`config.mk`:
```
export PLATFORM = ihp-sg13g2
export DESIGN_NAME = mult_div_hilo
export DESIGN_NICKNAME = d
export VERILOG_FILES = /design/src/rtl/mult_div_hilo.sv
export SDC_FILE = /design/constraint.sdc
export NUM_CORES = 1
export LEC_CHECK = 0
export BUFFER_PORTS_ARGS = -buffer_cell sg13g2_buf_2
export CAP_MARGIN = 20
export CELL_PAD_IN_SITES_DETAIL_PLACEMENT = 1
export CELL_PAD_IN_SITES_GLOBAL_PLACEMENT = 1
export CORE_MARGIN = 25
export CORE_UTILIZATION = 45
export DETAILED_ROUTE_END_ITERATION = 6
export PLACE_DENSITY_LB_ADDON = 0.1
export SYNTH_ARGS = -nofsm -noshare
export SYNTH_HDL_FRONTEND = slang
export SYNTH_SLANG_ARGS = --single-unit
```
`constraint.sdc`:
```
create_clock -name clk -period 3.6 [get_ports clk]
set_input_delay 0.36 -clock clk [delete_from_list [all_inputs] [get_ports clk]]
set_output_delay 0.36 -clock clk [all_outputs]
set_load 0.05 [all_outputs]
```
`src/rtl/mult_div_hilo.sv`:
```
// -----------------------------------------------------------------------------
// mult_div_hilo
//
// Iterative multiply/divide unit with architectural HI/LO registers.
// Multiply: shift-add, one multiplier bit per cycle, full 2*WIDTH product.
// Divide:   restoring division, one quotient bit per cycle, quotient in LO,
//           remainder in HI.
// Every mul/div op takes WIDTH+1 cycles from accept to result:
// WIDTH CALC cycles followed by one FIX cycle.
//
// Configuration macro: MULDIV_SIGNED_EN
//   defined     - MULT/DIV are signed; magnitude conversion and FIX negation
//                 are built.
//   not defined - MULT behaves as MULTU, DIV as DIVU; no sign logic.
//
// Ports:
//   clk          in   clock, rising edge
//   rst          in   synchronous active-high reset
//   start        in   request strobe, sampled only in IDLE
//   op[2:0]      in   000 MULT, 001 MULTU, 010 DIV, 011 DIVU,
//                     100 MTHI, 101 MTLO, 11x no-op
//   in1[W-1:0]   in   multiplicand / dividend / MTHI-MTLO data
//   in2[W-1:0]   in   multiplier / divisor
//   busy         out  high while in CALC or FIX
//   done         out  one-cycle pulse after HI/LO are written by a mul/div
//   div_by_zero  out  pulses with done when a divide had in2 == 0
//   hi[W-1:0]    out  HI register (upper product half / remainder)
//   lo[W-1:0]    out  LO register (lower product half / quotient)
// -----------------------------------------------------------------------------
module mult_div_hilo #(
    parameter int WIDTH = 32
) (
    input  logic             clk,
    input  logic             rst,
    input  logic             start,
    input  logic [2:0]       op,
    input  logic [WIDTH-1:0] in1,
    input  logic [WIDTH-1:0] in2,
    output logic             busy,
    output logic             done,
    output logic             div_by_zero,
    output logic [WIDTH-1:0] hi,
    output logic [WIDTH-1:0] lo
);

    localparam int DW = 2 * WIDTH;
    localparam int CW = $clog2(WIDTH);

    localparam logic [2:0] OP_MULT  = 3'b000;
    localparam logic [2:0] OP_MULTU = 3'b001;
    localparam logic [2:0] OP_DIV   = 3'b010;
    localparam logic [2:0] OP_DIVU  = 3'b011;
    localparam logic [2:0] OP_MTHI  = 3'b100;
    localparam logic [2:0] OP_MTLO  = 3'b101;

    typedef enum logic [1:0] {
        S_IDLE = 2'd0,
        S_CALC = 2'd1,
        S_FIX  = 2'd2
    } state_e;

    state_e          state_q, state_d;
    logic [CW-1:0]   cnt_q, cnt_d;
    // Multiply: {partial product high, multiplier/low product}.
    // Divide:   {partial remainder, dividend shifting into quotient}.
    logic [DW-1:0]   acc_q, acc_d;
    // Multiplicand magnitude for multiply, divisor magnitude for divide.
    logic [WIDTH-1:0] opnd_q, opnd_d;
    logic [WIDTH-1:0] dividend_q, dividend_d;
    logic [WIDTH-1:0] hi_q, hi_d;
    logic [WIDTH-1:0] lo_q, lo_d;
    logic             is_div_q, is_div_d;
    logic             dvz_q, dvz_d;
    logic             busy_q;
    logic             done_q, done_d;
    logic             dvz_out_q, dvz_out_d;

    logic [WIDTH-1:0] mag1_s, mag2_s;
    logic [WIDTH:0]   mul_sum_s;
    logic [WIDTH:0]   div_shift_s;
    logic             div_ge_s;
    logic [WIDTH-1:0] div_diff_s;
    logic [WIDTH-1:0] div_rem_s;
    logic [WIDTH-1:0] res_hi_s, res_lo_s;

`ifdef MULDIV_SIGNED_EN
    logic neg_res_q, neg_res_d;
    logic neg_rem_q, neg_rem_d;
    logic signed_op_s, neg1_s, neg2_s;

    assign signed_op_s = (op == OP_MULT) || (op == OP_DIV);
    assign neg1_s      = signed_op_s & in1[WIDTH-1];
    assign neg2_s      = signed_op_s & in2[WIDTH-1];
    // The most negative value maps onto itself, which is the correct
    // unsigned magnitude 2^(WIDTH-1).
    assign mag1_s      = neg1_s ? (~in1 + WIDTH'(1)) : in1;
    assign mag2_s      = neg2_s ? (~in2 + WIDTH'(1)) : in2;
`else
    assign mag1_s      = in1;
    assign mag2_s      = in2;
`endif

    // Shift-add step: add multiplicand to upper half when the current
    // multiplier bit (acc_q[0]) is set; the carry lands in bit WIDTH.
    assign mul_sum_s   = {1'b0, acc_q[DW-1:WIDTH]}
                       + ({1'b0, opnd_q} & {(WIDTH+1){acc_q[0]}});

    // Restoring step. When the trial subtraction succeeds the true
    // difference is below the divisor, so WIDTH bits hold it exactly.
    assign div_shift_s = {acc_q[DW-1:WIDTH], acc_q[WIDTH-1]};
    assign div_ge_s    = (div_shift_s >= {1'b0, opnd_q});
    assign div_diff_s  = div_shift_s[WIDTH-1:0] - opnd_q;
    assign div_rem_s   = div_ge_s ? div_diff_s : div_shift_s[WIDTH-1:0];

    // Final HI/LO values produced in FIX: sign fix-up and divide-by-zero.
    always_comb begin
        res_hi_s = acc_q[DW-1:WIDTH];
        res_lo_s = acc_q[WIDTH-1:0];
        if (is_div_q) begin
            if (dvz_q) begin
                res_hi_s = dividend_q;
                res_lo_s = {WIDTH{1'b1}};
            end else begin
`ifdef MULDIV_SIGNED_EN
                if (neg_res_q) begin
                    res_lo_s = ~acc_q[WIDTH-1:0] + WIDTH'(1);
                end else begin
                    res_lo_s = acc_q[WIDTH-1:0];
                end
                // Remainder follows the sign of the dividend.
                if (neg_rem_q) begin
                    res_hi_s = ~acc_q[DW-1:WIDTH] + WIDTH'(1);
                end else begin
                    res_hi_s = acc_q[DW-1:WIDTH];
                end
`else
                res_hi_s = acc_q[DW-1:WIDTH];
                res_lo_s = acc_q[WIDTH-1:0];
`endif
            end
        end else begin
`ifdef MULDIV_SIGNED_EN
            if (neg_res_q) begin
                {res_hi_s, res_lo_s} = ~acc_q + DW'(1);
            end else begin
                {res_hi_s, res_lo_s} = acc_q;
            end
`else
            {res_hi_s, res_lo_s} = acc_q;
`endif
        end
    end

    // Next-state and datapath control for IDLE/CALC/FIX.
    always_comb begin
        state_d    = state_q;
        cnt_d      = cnt_q;
        acc_d      = acc_q;
        opnd_d     = opnd_q;
        dividend_d = dividend_q;
        hi_d       = hi_q;
        lo_d       = lo_q;
        is_div_d   = is_div_q;
        dvz_d      = dvz_q;
        done_d     = 1'b0;
        dvz_out_d  = 1'b0;
`ifdef MULDIV_SIGNED_EN
        neg_res_d  = neg_res_q;
        neg_rem_d  = neg_rem_q;
`endif
        case (state_q)
            S_IDLE: begin
                if (start) begin
                    case (op)
                        OP_MULT, OP_MULTU: begin
                            state_d    = S_CALC;
                            cnt_d      = CW'(WIDTH - 1);
                            acc_d      = {{WIDTH{1'b0}}, mag2_s};
                            opnd_d     = mag1_s;
                            dividend_d = in1;
                            is_div_d   = 1'b0;
                            dvz_d      = 1'b0;
`ifdef MULDIV_SIGNED_EN
                            neg_res_d  = neg1_s ^ neg2_s;
                            neg_rem_d  = 1'b0;
`endif
                        end
                        OP_DIV, OP_DIVU: begin
                            state_d    = S_CALC;
                            cnt_d      = CW'(WIDTH - 1);
                            acc_d      = {{WIDTH{1'b0}}, mag1_s};
                            opnd_d     = mag2_s;
                            dividend_d = in1;
                            is_div_d   = 1'b1;
                            dvz_d      = (in2 == {WIDTH{1'b0}});
`ifdef MULDIV_SIGNED_EN
                            neg_res_d  = neg1_s ^ neg2_s;
                            neg_rem_d  = neg1_s;
`endif
                        end
                        OP_MTHI: hi_d = in1;
                        OP_MTLO: lo_d = in1;
                        default: state_d = S_IDLE;
                    endcase
                end else begin
                    state_d = S_IDLE;
                end
            end
            S_CALC: begin
                if (is_div_q) begin
                    acc_d = {div_rem_s, acc_q[WIDTH-2:0], div_ge_s};
                end else begin
                    acc_d = {mul_sum_s, acc_q[WIDTH-1:1]};
                end
                if (cnt_q == {CW{1'b0}}) begin
                    state_d = S_FIX;
                end else begin
                    cnt_d = cnt_q - CW'(1);
                end
            end
            S_FIX: begin
                state_d   = S_IDLE;
                hi_d      = res_hi_s;
                lo_d      = res_lo_s;
                done_d    = 1'b1;
                dvz_out_d = dvz_q;
            end
            default: state_d = S_IDLE;
        endcase
    end

    // State, datapath and registered outputs with synchronous reset.
    always_ff @(posedge clk) begin
        if (rst) begin
            state_q    <= S_IDLE;
            cnt_q      <= {CW{1'b0}};
            acc_q      <= {DW{1'b0}};
            opnd_q     <= {WIDTH{1'b0}};
            dividend_q <= {WIDTH{1'b0}};
            hi_q       <= {WIDTH{1'b0}};
            lo_q       <= {WIDTH{1'b0}};
            is_div_q   <= 1'b0;
            dvz_q      <= 1'b0;
            busy_q     <= 1'b0;
            done_q     <= 1'b0;
            dvz_out_q  <= 1'b0;
`ifdef MULDIV_SIGNED_EN
            neg_res_q  <= 1'b0;
            neg_rem_q  <= 1'b0;
`endif
        end else begin
            state_q    <= state_d;
            cnt_q      <= cnt_d;
            acc_q      <= acc_d;
            opnd_q     <= opnd_d;
            dividend_q <= dividend_d;
            hi_q       <= hi_d;
            lo_q       <= lo_d;
            is_div_q   <= is_div_d;
            dvz_q      <= dvz_d;
            busy_q     <= (state_d != S_IDLE);
            done_q     <= done_d;
            dvz_out_q  <= dvz_out_d;
`ifdef MULDIV_SIGNED_EN
            neg_res_q  <= neg_res_d;
            neg_rem_q  <= neg_rem_d;
`endif
        end
    end

    assign busy        = busy_q;
    assign done        = done_q;
    assign div_by_zero = dvz_out_q;
    assign hi          = hi_q;
    assign lo          = lo_q;

endmodule

```
After elaboration in Yosys (flattened, before gate mapping)
Index checks and enable logic that the tools add are counted.
{ "totals": {"word_cells": 77, "register_bits": 204, "output_inout_bits": 67} }
{ "classes": {"bitwise": 2, "muxes": 27, "order_cmp": 1, "reduce_logical": 19, "addsub": 3, "n_eq_ne": 13} }
{ "ops": {"columns": ["operator", "count"], "rows": [
  ["2-to-1 mux 32 bit", 9],
  ["case mux 64 bit (2 select lines)", 2],
  ["case mux 32 bit (2 select lines)", 3],
  ["2-to-1 mux 64 bit", 2],
  ["adder 32 x 33 -> 33 bit", 1],
  ["AND 32 x 33 -> 33 bit", 1],
  [">= comparator 33 x 32 -> 1 bit", 1],
  ["logical NOT 32 bit", 1],
  ["subtractor 32 bit", 1],
  ["2-to-1 mux 5 bit", 3],
  ["AND reduction 3 bit", 5],
  ["case mux 5 bit (2 select lines)", 1],
  ["case mux 2 bit (2 select lines)", 2],
  ["nonzero test 2 bit", 4],
  ["OR reduction 2 bit", 4],
  ["equality test 3 x 2 -> 1 bit (second input constant)", 2],
  ["equality test 3 bit (second input constant)", 2],
  ["inequality test 2 bit (second input constant)", 3],
  ["logical NOT 5 bit", 1],
  ["subtractor 5 x 1 -> 5 bit (second input constant)", 1],
  ["2-to-1 mux 2 bit", 2],
  ["inequality test 2 x 1 -> 1 bit (second input constant)", 2],
  ["case mux 1 bit (2 select lines)", 2],
  ["AND reduction 4 bit", 1],
  ["9 further kinds", 9]
]} }

Depth between registers and ports, before layout
Gate-level depths: netlist of the first run.
{ "logic_depth": {"word_depth": 6, "mapped_depth": 24, "depth_no_buf": 18} }

Least setup slack after synthesis of the first run
OpenSTA, ideal clock, no wires.
{ "synth_timing": {"path_type": "reg-to-reg", "start": "register acc_q[32]", "end": "register acc_q[62]", "path_stages_with_launch": 25, "period_less_slack_ns": 2.778, "setup_slack_ns": 0.822, "t_arrival_ns": 2.655, "required_time_ns": 3.477, "setup_ns": 0.123, "cell_sequence": "dfrbpq_1 > buf_16 > and2_1 > buf_4 > a221oi_1 > buf_2 > o21ai_1 > a22oi_1 > a21o_2 > a22oi_1 > buf_4 > o21ai_1 > nand3_1 > buf_4 > a21o_1 > a221oi_1 > nand3b_1 > a21oi_2 > o21ai_1 > buf_4 > nand3_1 > nand4_1 > a221oi_1 > xnor2_1 > o21ai_1"} }
{ "synth_via": {"elab_chain_cells": 4, "word_cells_on_any_way": 6, "cone_classes": "add/sub (2); order compare (1); mux (3)"} }
{ "synth_lines": {"columns": ["item", "line", "text"], "rows": [
  ["start: declaration", "66", "logic [DW-1:0] acc_q, acc_d;"],
  ["start signal: assignment", "237", "acc_q <= {DW{1'b0}};"],
  ["subtractor 32 bit or >= comparator 33 x 32 -> 1 bit (tied branches)", "112, 111", null],
  ["2-to-1 mux 32 bit", "113", "assign div_rem_s = div_ge_s ? div_diff_s : div_shift_s[WIDTH-1:0];"],
  ["2-to-1 mux 64 bit (*)", "210", "if (is_div_q) begin"],
  ["case mux 64 bit (2 select lines) (*)", "171", "case (state_q)"]
]} }
Every way passes the cells marked *; elsewhere a longest branch is shown, timed or not.
A chain may end at the register's enable or synchronous reset.

Worst setup path in the final report of the first run
{ "layout_timing": {"start": "register acc_q[33]", "end": "register acc_q[62]"} }
The elaborated chain is that of the path after synthesis.

==> results of run 1 <==
## power by group through the flow
stage | Clock (mW) | Sequential (mW) | Combinational [mW]
final | 1.96 | 3.29 | 0.893
after detailed placement | 0 | 3.31 | 0.876
after floorplan | 0 | 3.34 | 0.583
after global routing | 2.06 | 3.30 | 0.986
after global placement | 0 | 3.31 | 0.853
after CTS | 1.96 | 3.29 | 0.881
## final cells by class
type                    count  area (sq um)  area share
multi-input cells        1701         16090      0.4985
flip-flops and latches    204          9996      0.3096
repair buffers            371          2988     0.09257
tie cells                 204          1481     0.04586
clock buffers              33          1388     0.04300
inverters                  59         324.8     0.01006
clock inverters             1         10.89   0.0003372
## cells by family (layout without fill, tap and decap cells)
family | after synthesis | after routing | share of synthesized area
xor+xnor | 122 | 122 | 0.06173
compound gates | 598 | 598 | 0.2002
other cells | 1 | 204 | 0.0002530
simple gates | 919 | 919 | 0.2598
mux | 62 | 62 | 0.03922
flops | 204 | 204 | 0.3484
buf+inv | 332 | 464 | 0.09045
## cell usage after synthesis (21+ instances only)
cell type	instances	area, sq um
a21oi_1	272	2468
nor3_1	56	508.0
and2_1	33	299.4
nor2_1	280	2032
buf_1	212	1539
a221oi_1	21	304.8
xnor2_1	91	1321
inv_1	57	310.3
o21ai_1	222	2014
nand2b_1	62	562.5
nor2b_1	27	244.9
mux2_1	62	1125
a22oi_1	58	629.2
nand2_1	327	2373
dfrbpq_1	204	9994
nand3_1	59	535.2
buf_2	43	390.1
xor2_1	31	450.0
## routing by layer
metal,up-vias,track usage,part of all wire
Metal2,7448,0.2576,0.52
Metal4,2,0.0003683,0.023
Metal1,8094,-,-
Metal5,-,0,0.00017
Metal3,316,0.1770,0.46
## critical path, stage by stage, from the launching register on
cell and delay, ns:
dfrbpq_1 0.25, or2_1 0.15, a221oi_1 0.33, o21ai_1 0.14, a22oi_1 0.17, a21o_2 0.17, a22oi_1 0.14, o21ai_1 0.13
nand3_1 0.22, a21o_1 0.17, a221oi_1 0.25, nand2_2 0.14, o21ai_1 0.13, o21ai_1 0.16, nand3_1 0.09, nand4_1 0.22
a221oi_1 0.23, xnor2_1 0.13, o21ai_1 0.07
## worst max-delay path by stage
stage | startpoint | end | slack [ns] | depth (start not counted)
global placement | acc_q[33] | acc_q[62] | 0.33 | 18
floorplan | acc_q[32] | acc_q[62] | 0.82 | 24
detailed placement | acc_q[33] | acc_q[62] | 0.14 | 18
finish | acc_q[33] | acc_q[62] | 0.19 | 18
CTS | acc_q[33] | acc_q[62] | 0.12 | 18
global route | acc_q[33] | acc_q[62] | -0.02 | 19
## state kept, by name, indices dropped and copies added, names as in the netlist
register and flops:
acc_q 64, dividend_q 32, hi 32, lo 32
opnd_q 32, cnt_q 5, state_q 2, busy 1
div_by_zero 1, done 1, dvz_q 1, is_div_q 1
## cell usage in the layout, fill, tap and decap left out, types with 5 or more instances in the layout
cell,count
nand3b_1,5
xor2_1,31
buf_1,224
nor4_1,19
nand2b_1,62
inv_1,57
mux2_1,62
xnor2_1,91
nand2_1,327
and2_1,33
nor3_1,56
dfrbpq_1,203
a21oi_1,272
a22oi_1,58
tiehi,204
or2_1,10
nand3_1,59
a21o_1,19
buf_16,28
nor2b_1,27
buf_8,7
nand4_1,14
nor2_1,280
buf_2,145
a221oi_1,21
and3_1,10
o21ai_1,222
## repair_timing
action                     4_1_cts  5_1_grt
hold buffers                     0        0
gates resized for setup          0        3
setup endpoints to repair        0       22
setup buffers                    0        7
## metrics by stage
stage	worst slack [ns]	setup TNS [ns]	total power, mW	std cells
after floorplan	0.8219	0	3.919	2441
final	0.1896	0	6.135	2573
after detailed placement	0.1412	0	4.189	2532
after global placement	0.3322	0	4.162	2532
after CTS	0.1243	0	6.132	2566
after global routing	-0.02444	-0.02444	6.340	2573
==> flow_metrics.tcl, run 1 <==
set metrics [dict create \
    ff2ff_path_depth 18 \
    drt_first_pass_iters 5 \
    placed_cell_area_sq_mm 0.03082 \
    drtAntennaViolNets 0 \
    finalSetupViolCount 0 \
    synth_area_sq_mm 0.02869 \
    worst-setup-path-type "flip-flop to flip-flop" \
    cts_made_buffers 31 \
    cp.arrival_ns 3.60 \
    grt_use_total 0.1068 \
    overflow 0 \
    irDropWorstVdd_uv 3306 \
    wl_mm 76.94 \
    yosys_warnings 1 \
    p_int_mw 4.751 \
    drv_fanout 0 \
    drt_first_iter_violations 927 \
    syn_inst 2238 \
    clk_latency_ns 0.32 \
    p_leak_nw 1784 \
    finalHoldViolCount 0 \
    status "complete, no violations" \
    wl_per_cell_um 29.90 \
    antenna_found_initial 0 \
    critPathCaptureType "flip-flop" \
    maxSlewHeadroom 0.8031 \
    wl_metal4_mm 1.788 \
    hp-start "in1[27]" \
    vias 15860 \
    vias_per_cell 6.164 \
    r2r-end "acc_q[62]" \
    min_to "dividend_q[27]" \
    required_ns 3.79 \
    core_area_sq_mm 0.06287 \
    rows 66 \
    wl_metal2_mm 39.69 \
    route.detailed.drc 0 \
    max_freq_mhz 293.2 \
    io_buffers 136 \
    period_share 0.9473 \
    holdPathStages 3 \
    swShare 0.2253 \
    cts_num_sinks 204 \
    fp.dieW_um 302.5 \
    final_area_sq_mm 0.03228 \
    gp_congestion 0.5126 \
    grt_first_pass_wirelength_mm 117.1 \
    grt_max_degree 9 \
    taps 0 \
    nFillCells 4668 \
    r2r_setup_slack_ns 0.19 \
    grt_pass1_vias 16616 \
    nets 2642 \
    tritoncts "built" \
    dieArea_sq_mm 0.09150 \
    worstPathMaxFanout 8 \
    clock_path_buffers 3 \
    combinationalPowerShare 0.146 \
    p_clk_frac 0.319 \
    worstMarginPinSlew_ns 0.4938 \
    cts.clk_slew.worst_paths_ns 0.03 \
    diodes 0 \
    utilization 0.5135 \
    synth_seq_cells 204 \
    die_h_um 302.5 \
    hold_class "input pin to flip-flop" \
    io_pins 137 \
    ys.flop_type "dfrbpq_1" \
    place_hpwl_mm 62.58 \
    avgSynthCellArea_sq_um 12.82 \
    area_delta_synth_final_pct 12.53 \
    reg2reg_from "acc_q[33]" \
    pwr-share-seq 0.536 \
    hold_ws_ns 0.2669 \
    root_buffer "buf_8" \
    slew_violations 0 \
    wl_metal3_mm 35.44 \
    ys_seq_area_frac 0.3484 \
    power.density_mw_per_mm2 190.0 \
    power.net_switching_mw 1.382 \
    htree_levels 2 \
    critPathLaunchType "flip-flop" \
    drive_gt1_frac 0.07812 \
    start_util 0.4563 \
    synthDistinctLibCells 39 \
    finClkSkew_ns 0.01059 \
    cap_violations 0 \
    fin_crit_ns 3.410 \
]
No activity file was read; power rests on OpenSTA's default activity.
==> inputs of run 2 (changes only) <==
--- a/config.mk
+++ b/config.mk
@@ -6,7 +6,6 @@
 export NUM_CORES = 1
 export LEC_CHECK = 0
 export BUFFER_PORTS_ARGS = -buffer_cell sg13g2_buf_2
-export CAP_MARGIN = 20
 export CELL_PAD_IN_SITES_DETAIL_PLACEMENT = 1
 export CELL_PAD_IN_SITES_GLOBAL_PLACEMENT = 1
 export CORE_MARGIN = 25
==> constraint.sdc (replaced) <==
create_clock -name clk -period 4.3 [get_ports clk]
set_input_delay 0.43 -clock clk [delete_from_list [all_inputs] [get_ports clk]]
set_output_delay 0.43 -clock clk [all_outputs]
set_load 0.05 [all_outputs]
==> flow_metrics.tcl, run 2 (synthesis gave the netlist of run 1 again) <==
set metrics [dict create \
    status "complete, no violations" \
    grt_max_degree 9 \
    finalHoldViolCount 0 \
    tritoncts "built" \
    cp-startpoint "acc_q[31]" \
    drive_gt1_frac 0.07358 \
    final_cell_mix "nand2_1 (327), nor2_1 (280), a21oi_1 (272)" \
    htree_levels 2 \
    clk_latency_ns 0.31 \
    core_area_sq_mm 0.06287 \
    worstPathMaxFanout 8 \
    p_leak_nw 1797 \
    ctsHoldBuffers 0 \
    clock_path_buffers 3 \
    largest_reg_flops 64 \
    grt_first_pass_wirelength_mm 117.0 \
    cap_violations 0 \
    wl_mm 76.17 \
    period_share 0.8374 \
    worstMarginPinSlew_ns 0.6016 \
    root_buffer "buf_8" \
    route.detailed.drc 0 \
    grt_use_total 0.1065 \
    cts_num_sinks 204 \
    grt_pass1_vias 16608 \
    rows 66 \
    cts.clk_slew.worst_paths_ns 0.03 \
    vias_per_cell 6.086 \
    required_ns 4.48 \
    fin_total_pwr_mw 5.100 \
    fin_crit_ns 3.601 \
    nFillCells 4649 \
    nets 2624 \
    dieArea_sq_mm 0.09150 \
    vias 15549 \
    die_h_um 302.5 \
    place_hpwl_mm 62.59 \
    cp.arrival_ns 3.78 \
    post_cts_resized 0 \
    hold_class "flip-flop to flip-flop" \
    drv_fanout 0 \
    cts_setup_buffers 0 \
    critPathCaptureType "flip-flop" \
    mostFrequentLayoutCell "nand2_1" \
    finClkSkew_ns 0.006459 \
    io_buffers 136 \
    fp.dieW_um 302.5 \
    slew_violations 0 \
    drt_first_iter_violations 970 \
    finalSetupViolCount 0 \
    reg2reg_from "acc_q[31]" \
    worst-setup-path-type "flip-flop to flip-flop" \
    area_delta_synth_final_pct 11.89 \
    regMostFlops "acc_q" \
    power.density_mw_per_mm2 158.9 \
    irDropWorstVdd_uv 4536 \
    antenna_found_initial 0 \
    start_util 0.4563 \
    fin_setup_tns_ns 0 \
    critPathLaunchType "flip-flop" \
    diodes 0 \
    gp_congestion 0.5120 \
    taps 0 \
    rsz0062_at_grt "false" \
    wl_per_cell_um 29.81 \
    max_freq_mhz 277.7 \
    drtAntennaViolNets 0 \
    io_pins 137 \
    drt_first_pass_iters 5 \
    hp-start "cnt_q[4]" \
    overflow 0 \
    r2r_setup_slack_ns 0.70 \
    maxSlewHeadroom 0.7601 \
    cts_made_buffers 31 \
]
-- run 2: changes by cell type in the layout (fill, tap and decap cells not counted), sizes merged --
cell / change
buf: -18
-- run 2: where the power goes --
| group | total, mW | switching (mW) | internal (mW) |
|---|---|---|---|
| Clock | 1.62 | 0.589 | 1.03 |
| Combinational | 0.728 | 0.484 | 0.244 |
| Sequential | 2.75 | 0.0582 | 2.70 |
-- run 2: through the flow --
stage | hold WS [ns] | setup WS (ns) | utilization | std cells | area, sq um
5_1_grt | 0.3043 | 0.3325 | 0.5106 | 2555 | 32100
4_1_cts | 0.2934 | 0.7524 | 0.5106 | 2555 | 32100
6_report | 0.2914 | 0.6993 | 0.5106 | 2555 | 32100
2_1_floorplan | 0.2607 | 1.522 | - | 2441 | 30160
3_5_place_dp | 0.2840 | 0.7831 | 0.4883 | 2521 | 30700
3_3_place_gp | 0.2757 | 0.9207 | 0.4883 | 2521 | 30700
-- run 2: path summary, 6_finish.rpt --
| path | to | cells after the start |
|---|---|---|
| worst min-delay path | cnt_q[4] | 1 |
| worst max register to register | acc_q[40] | 20 |
| worst min register to register | cnt_q[4] | 1 |
| worst max-delay path | acc_q[40] | 20 |
-- run 2: final cells by class --
type / count / area (sq um) / share of cell area
Clock buffer: 33 / 1388 / 0.04324
Clock inverter: 1 / 10.89 / 0.0003392
Inverter: 59 / 324.8 / 0.01012
Multi-Input combinational cell: 1701 / 16090 / 0.5013
Sequential cell: 204 / 9994 / 0.3113
Tie cell: 204 / 1481 / 0.04613
Timing Repair Buffer: 353 / 2809 / 0.08750
-- run 2: metal layers --
| metal | vias up | wire [um] | global-route usage |
|---|---|---|---|
| Metal4 | 0 | 1601 | 0.001704 |
| Metal3 | 239 | 35470 | 0.1797 |
| Metal2 | 7246 | 39100 | 0.2513 |
| Metal5 | - | 0 | 0 |
| Metal1 | 8064 | - | - |
-- run 2: critical path, cell delays in order (launching register included) --
cell and delay, ns:
dfrbpq_1 0.29, nand2b_1 0.14, o21ai_1 0.08, a221oi_1 0.25
nor3_1 0.12, nor4_2 0.36, a21oi_2 0.19, nor3_2 0.19
nor4_1 0.11, nor4_2 0.20, nand4_1 0.14, nand3_1 0.09
a21oi_1 0.13, o21ai_1 0.12, a21o_1 0.19, buf_1 0.23
buf_1 0.27, nand2_1 0.11, xnor2_1 0.10, nand2_1 0.08
o21ai_1 0.05
==> inputs of run 3 (changes only) <==
--- a/config.mk
+++ b/config.mk
@@ -5,6 +5,7 @@
 export SDC_FILE = /design/constraint.sdc
 export NUM_CORES = 1
 export LEC_CHECK = 0
+export ABC_AREA = 1
 export BUFFER_PORTS_ARGS = -buffer_cell sg13g2_buf_2
 export CELL_PAD_IN_SITES_DETAIL_PLACEMENT = 1
 export CELL_PAD_IN_SITES_GLOBAL_PLACEMENT = 1
==> constraint.sdc (replaced) <==
create_clock -name clk -period 3.5 [get_ports clk]
set_input_delay 0.35 -clock clk [delete_from_list [all_inputs] [get_ports clk]]
set_output_delay 0.35 -clock clk [all_outputs]
set_load 0.05 [all_outputs]
==> flow_metrics.tcl, run 3 <==
set metrics [dict create \
    status "complete, no violations" \
    synthTopCellsByArea "dfrbpq_1 (37%), a21oi_1 (12%), nand2_1 (8.7%)" \
    synthTopCellsByCount "a21oi_1 (366), nand2_1 (323), o21ai_1 (232), dfrbpq_1 (204), nor2_1 (177)" \
    p_leak_nw 1675 \
    cp.arrival_ns 3.54 \
    swShare 0.2249 \
    wl_per_cell_um 30.34 \
    utilization 0.5115 \
    drive_gt1_frac 0.1187 \
    root_buffer "buf_8" \
    cpMaxStageDelayCell "dfrbpq_2" \
    hold_ws_ns 0.2325 \
    syn_inst 2062 \
    critPathCaptureType "flip-flop" \
    drtAntennaViolNets 0 \
    route.detailed.drc 0 \
    critPathLaunchType "flip-flop" \
    clock_path_buffers 3 \
    synth_most_common_cell "a21oi_1" \
    cap_violations 0 \
    placed_cells 2414 \
    worstPathMaxFanout 7 \
    fin_cells 2502 \
    fin_crit_ns 3.353 \
    required_ns 3.69 \
    cp_top_family "buffers and inverters" \
    io_pins 137 \
    finalSetupViolCount 0 \
    ctsHoldBuffers 0 \
    final_cell_mix "a21oi_1 (364), nand2_1 (321), o21ai_1 (232)" \
    rsz0062_at_grt "true" \
    cts_made_buffers 31 \
    combinationalPowerShare 0.138 \
    io_buffers 136 \
    largest_reg_flops 64 \
    synthDistinctLibCells 37 \
    drt_first_iter_violations 872 \
    dieArea_sq_mm 0.08719 \
    avgSynthCellArea_sq_um 13.13 \
    max_freq_mhz 298.2 \
    synth_seq_cells 204 \
    grt_first_pass_wirelength_mm 112.0 \
    pwr-share-seq 0.541 \
    fp.dieW_um 295.3 \
    p_int_mw 4.854 \
    nets 2571 \
    p_clk_frac 0.321 \
    finalHoldViolCount 0 \
    irDropWorstVdd_uv 6005 \
    rows 64 \
    synth_top_area_cell "dfrbpq_1" \
    path_buf_inv 31 \
    tritoncts "built" \
    path_common_cell "buf_1" \
    regArea_sq_mm 0.01000 \
    mostFrequentLayoutCell "a21oi_1" \
    path_depth 40 \
    hold_class "input pin to flip-flop" \
    finClkSkew_ns 0.01508 \
    antenna_found_initial 0 \
    power.net_switching_mw 1.409 \
    synth_area_sq_mm 0.02707 \
    ys_seq_area_frac 0.3692 \
    diodes 0 \
    start_util 0.4571 \
    yosys_warnings 1 \
    regMostFlops "acc_q" \
    ys.flop_type "dfrbpq_1" \
    nFillCells 4454 \
    vias 15021 \
    overflow 0 \
    grt_use_total 0.1098 \
    clk_latency_ns 0.32 \
    grt_pass1_vias 15406 \
    slew_violations 0 \
    htree_levels 2 \
    area_delta_synth_final_pct 11.88 \
    cts_num_sinks 204 \
    drv_fanout 0 \
    taps 0 \
    worst-setup-path-type "flip-flop to flip-flop" \
    wl_mm 75.91 \
    max_stage_delay_ns 0.24 \
    ff2ff_path_depth 40 \
    place_hpwl_mm 62.19 \
    core_area_sq_mm 0.05922 \
    synth_top_area_share 0.3692 \
    drt_first_pass_iters 5 \
    period_share 0.9580 \
    gp_congestion 0.4959 \
    fin_total_pwr_mw 6.265 \
    cts.clk_slew.worst_paths_ns 0.03 \
    holdPathStages 2 \
    power.density_mw_per_mm2 206.8 \
    grt_max_degree 9 \
    multi_input_area_sq_mm 0.01330 \
    vias_per_cell 6.004 \
    maxSlewHeadroom 0.8013 \
    worstMarginPinSlew_ns 0.4982 \
    die_h_um 295.3 \
]
run 3: worst reg2reg max path: cells and delay by family, from the launching register on:
| kind | cells | stage delay [ns] |
|---|---|---|
| AOI/OAI and AO/OA | 4 | 0.39 |
| buffers and inverters | 31 | 2.20 |
| DFF | 1 | 0.24 |
| and+or+nand+nor | 5 | 0.43 |
run 3: per-stage QoR:
step / worst slack (ns) / area [sq um] / TNS, ns
4_1_cts: 0.07922 / 29820 / 0
3_3_place_gp: 0.1852 / 28420 / 0
3_5_place_dp: 0.1096 / 28420 / 0
5_1_grt: -0.1253 / 30290 / -0.2939
2_1_floorplan: 0.7583 / 28550 / 0
6_report: 0.1470 / 30290 / 0
run 3: worst paths after layout:
| path | from | to | slack, ns |
|---|---|---|---|
| hold reg to reg | dividend_q[13] | dividend_q[13] | 0.30 |
| setup / recovery | acc_q[0] | acc_q[34] | 0.15 |
| hold / removal | rst | acc_q[53] | 0.23 |
| setup reg to reg | acc_q[0] | acc_q[34] | 0.15 |
run 3: power by group through the flow:
stage                     clock network, mW  registers (mW)  logic (mW)
final                                  2.01            3.39       0.865
after global routing                   2.12            3.40       0.961
after CTS                              2.02            3.39       0.839
after detailed placement                  0            3.41       0.835
after global placement                    0            3.41       0.819
after floorplan                           0            3.44       0.626
run 3: logic make-up (layout without fill, tap and decap cells):
kind of cell,Yosys count,in the layout,share of synthesized area
AO/OA/AOI/OAI,657,657,0.2252
XOR/XNOR,35,35,0.01877
buffers and inverters,353,590,0.1408
other,1,204,0.0002681
flip-flops,204,204,0.3692
AND/OR/NAND/NOR,812,812,0.2458
run 3: final cells by class:
class	count	share of cell area
Inverter	184	0.03726
Multi-Input combinational cell	1504	0.4390
Tie cell	204	0.04888
Clock buffer	33	0.04582
Timing Repair Buffer	372	0.09854
Sequential cell	204	0.3302
Clock inverter	1	0.0003594
run 3: timing repair:
action	in CTS	in global routing
gates resized for setup	0	17
setup buffers	0	54
endpoints found under the setup margin	0	32
run 3: metal layers:
layer | GRT usage | wire length (um) | vias to the layer above
Metal2 | 0.2631 | 38850 | 6999
Metal5 | 0 | 42 | -
Metal1 | - | - | 7641
Metal4 | 0.002519 | 2717 | 6
Metal3 | 0.1816 | 34300 | 375
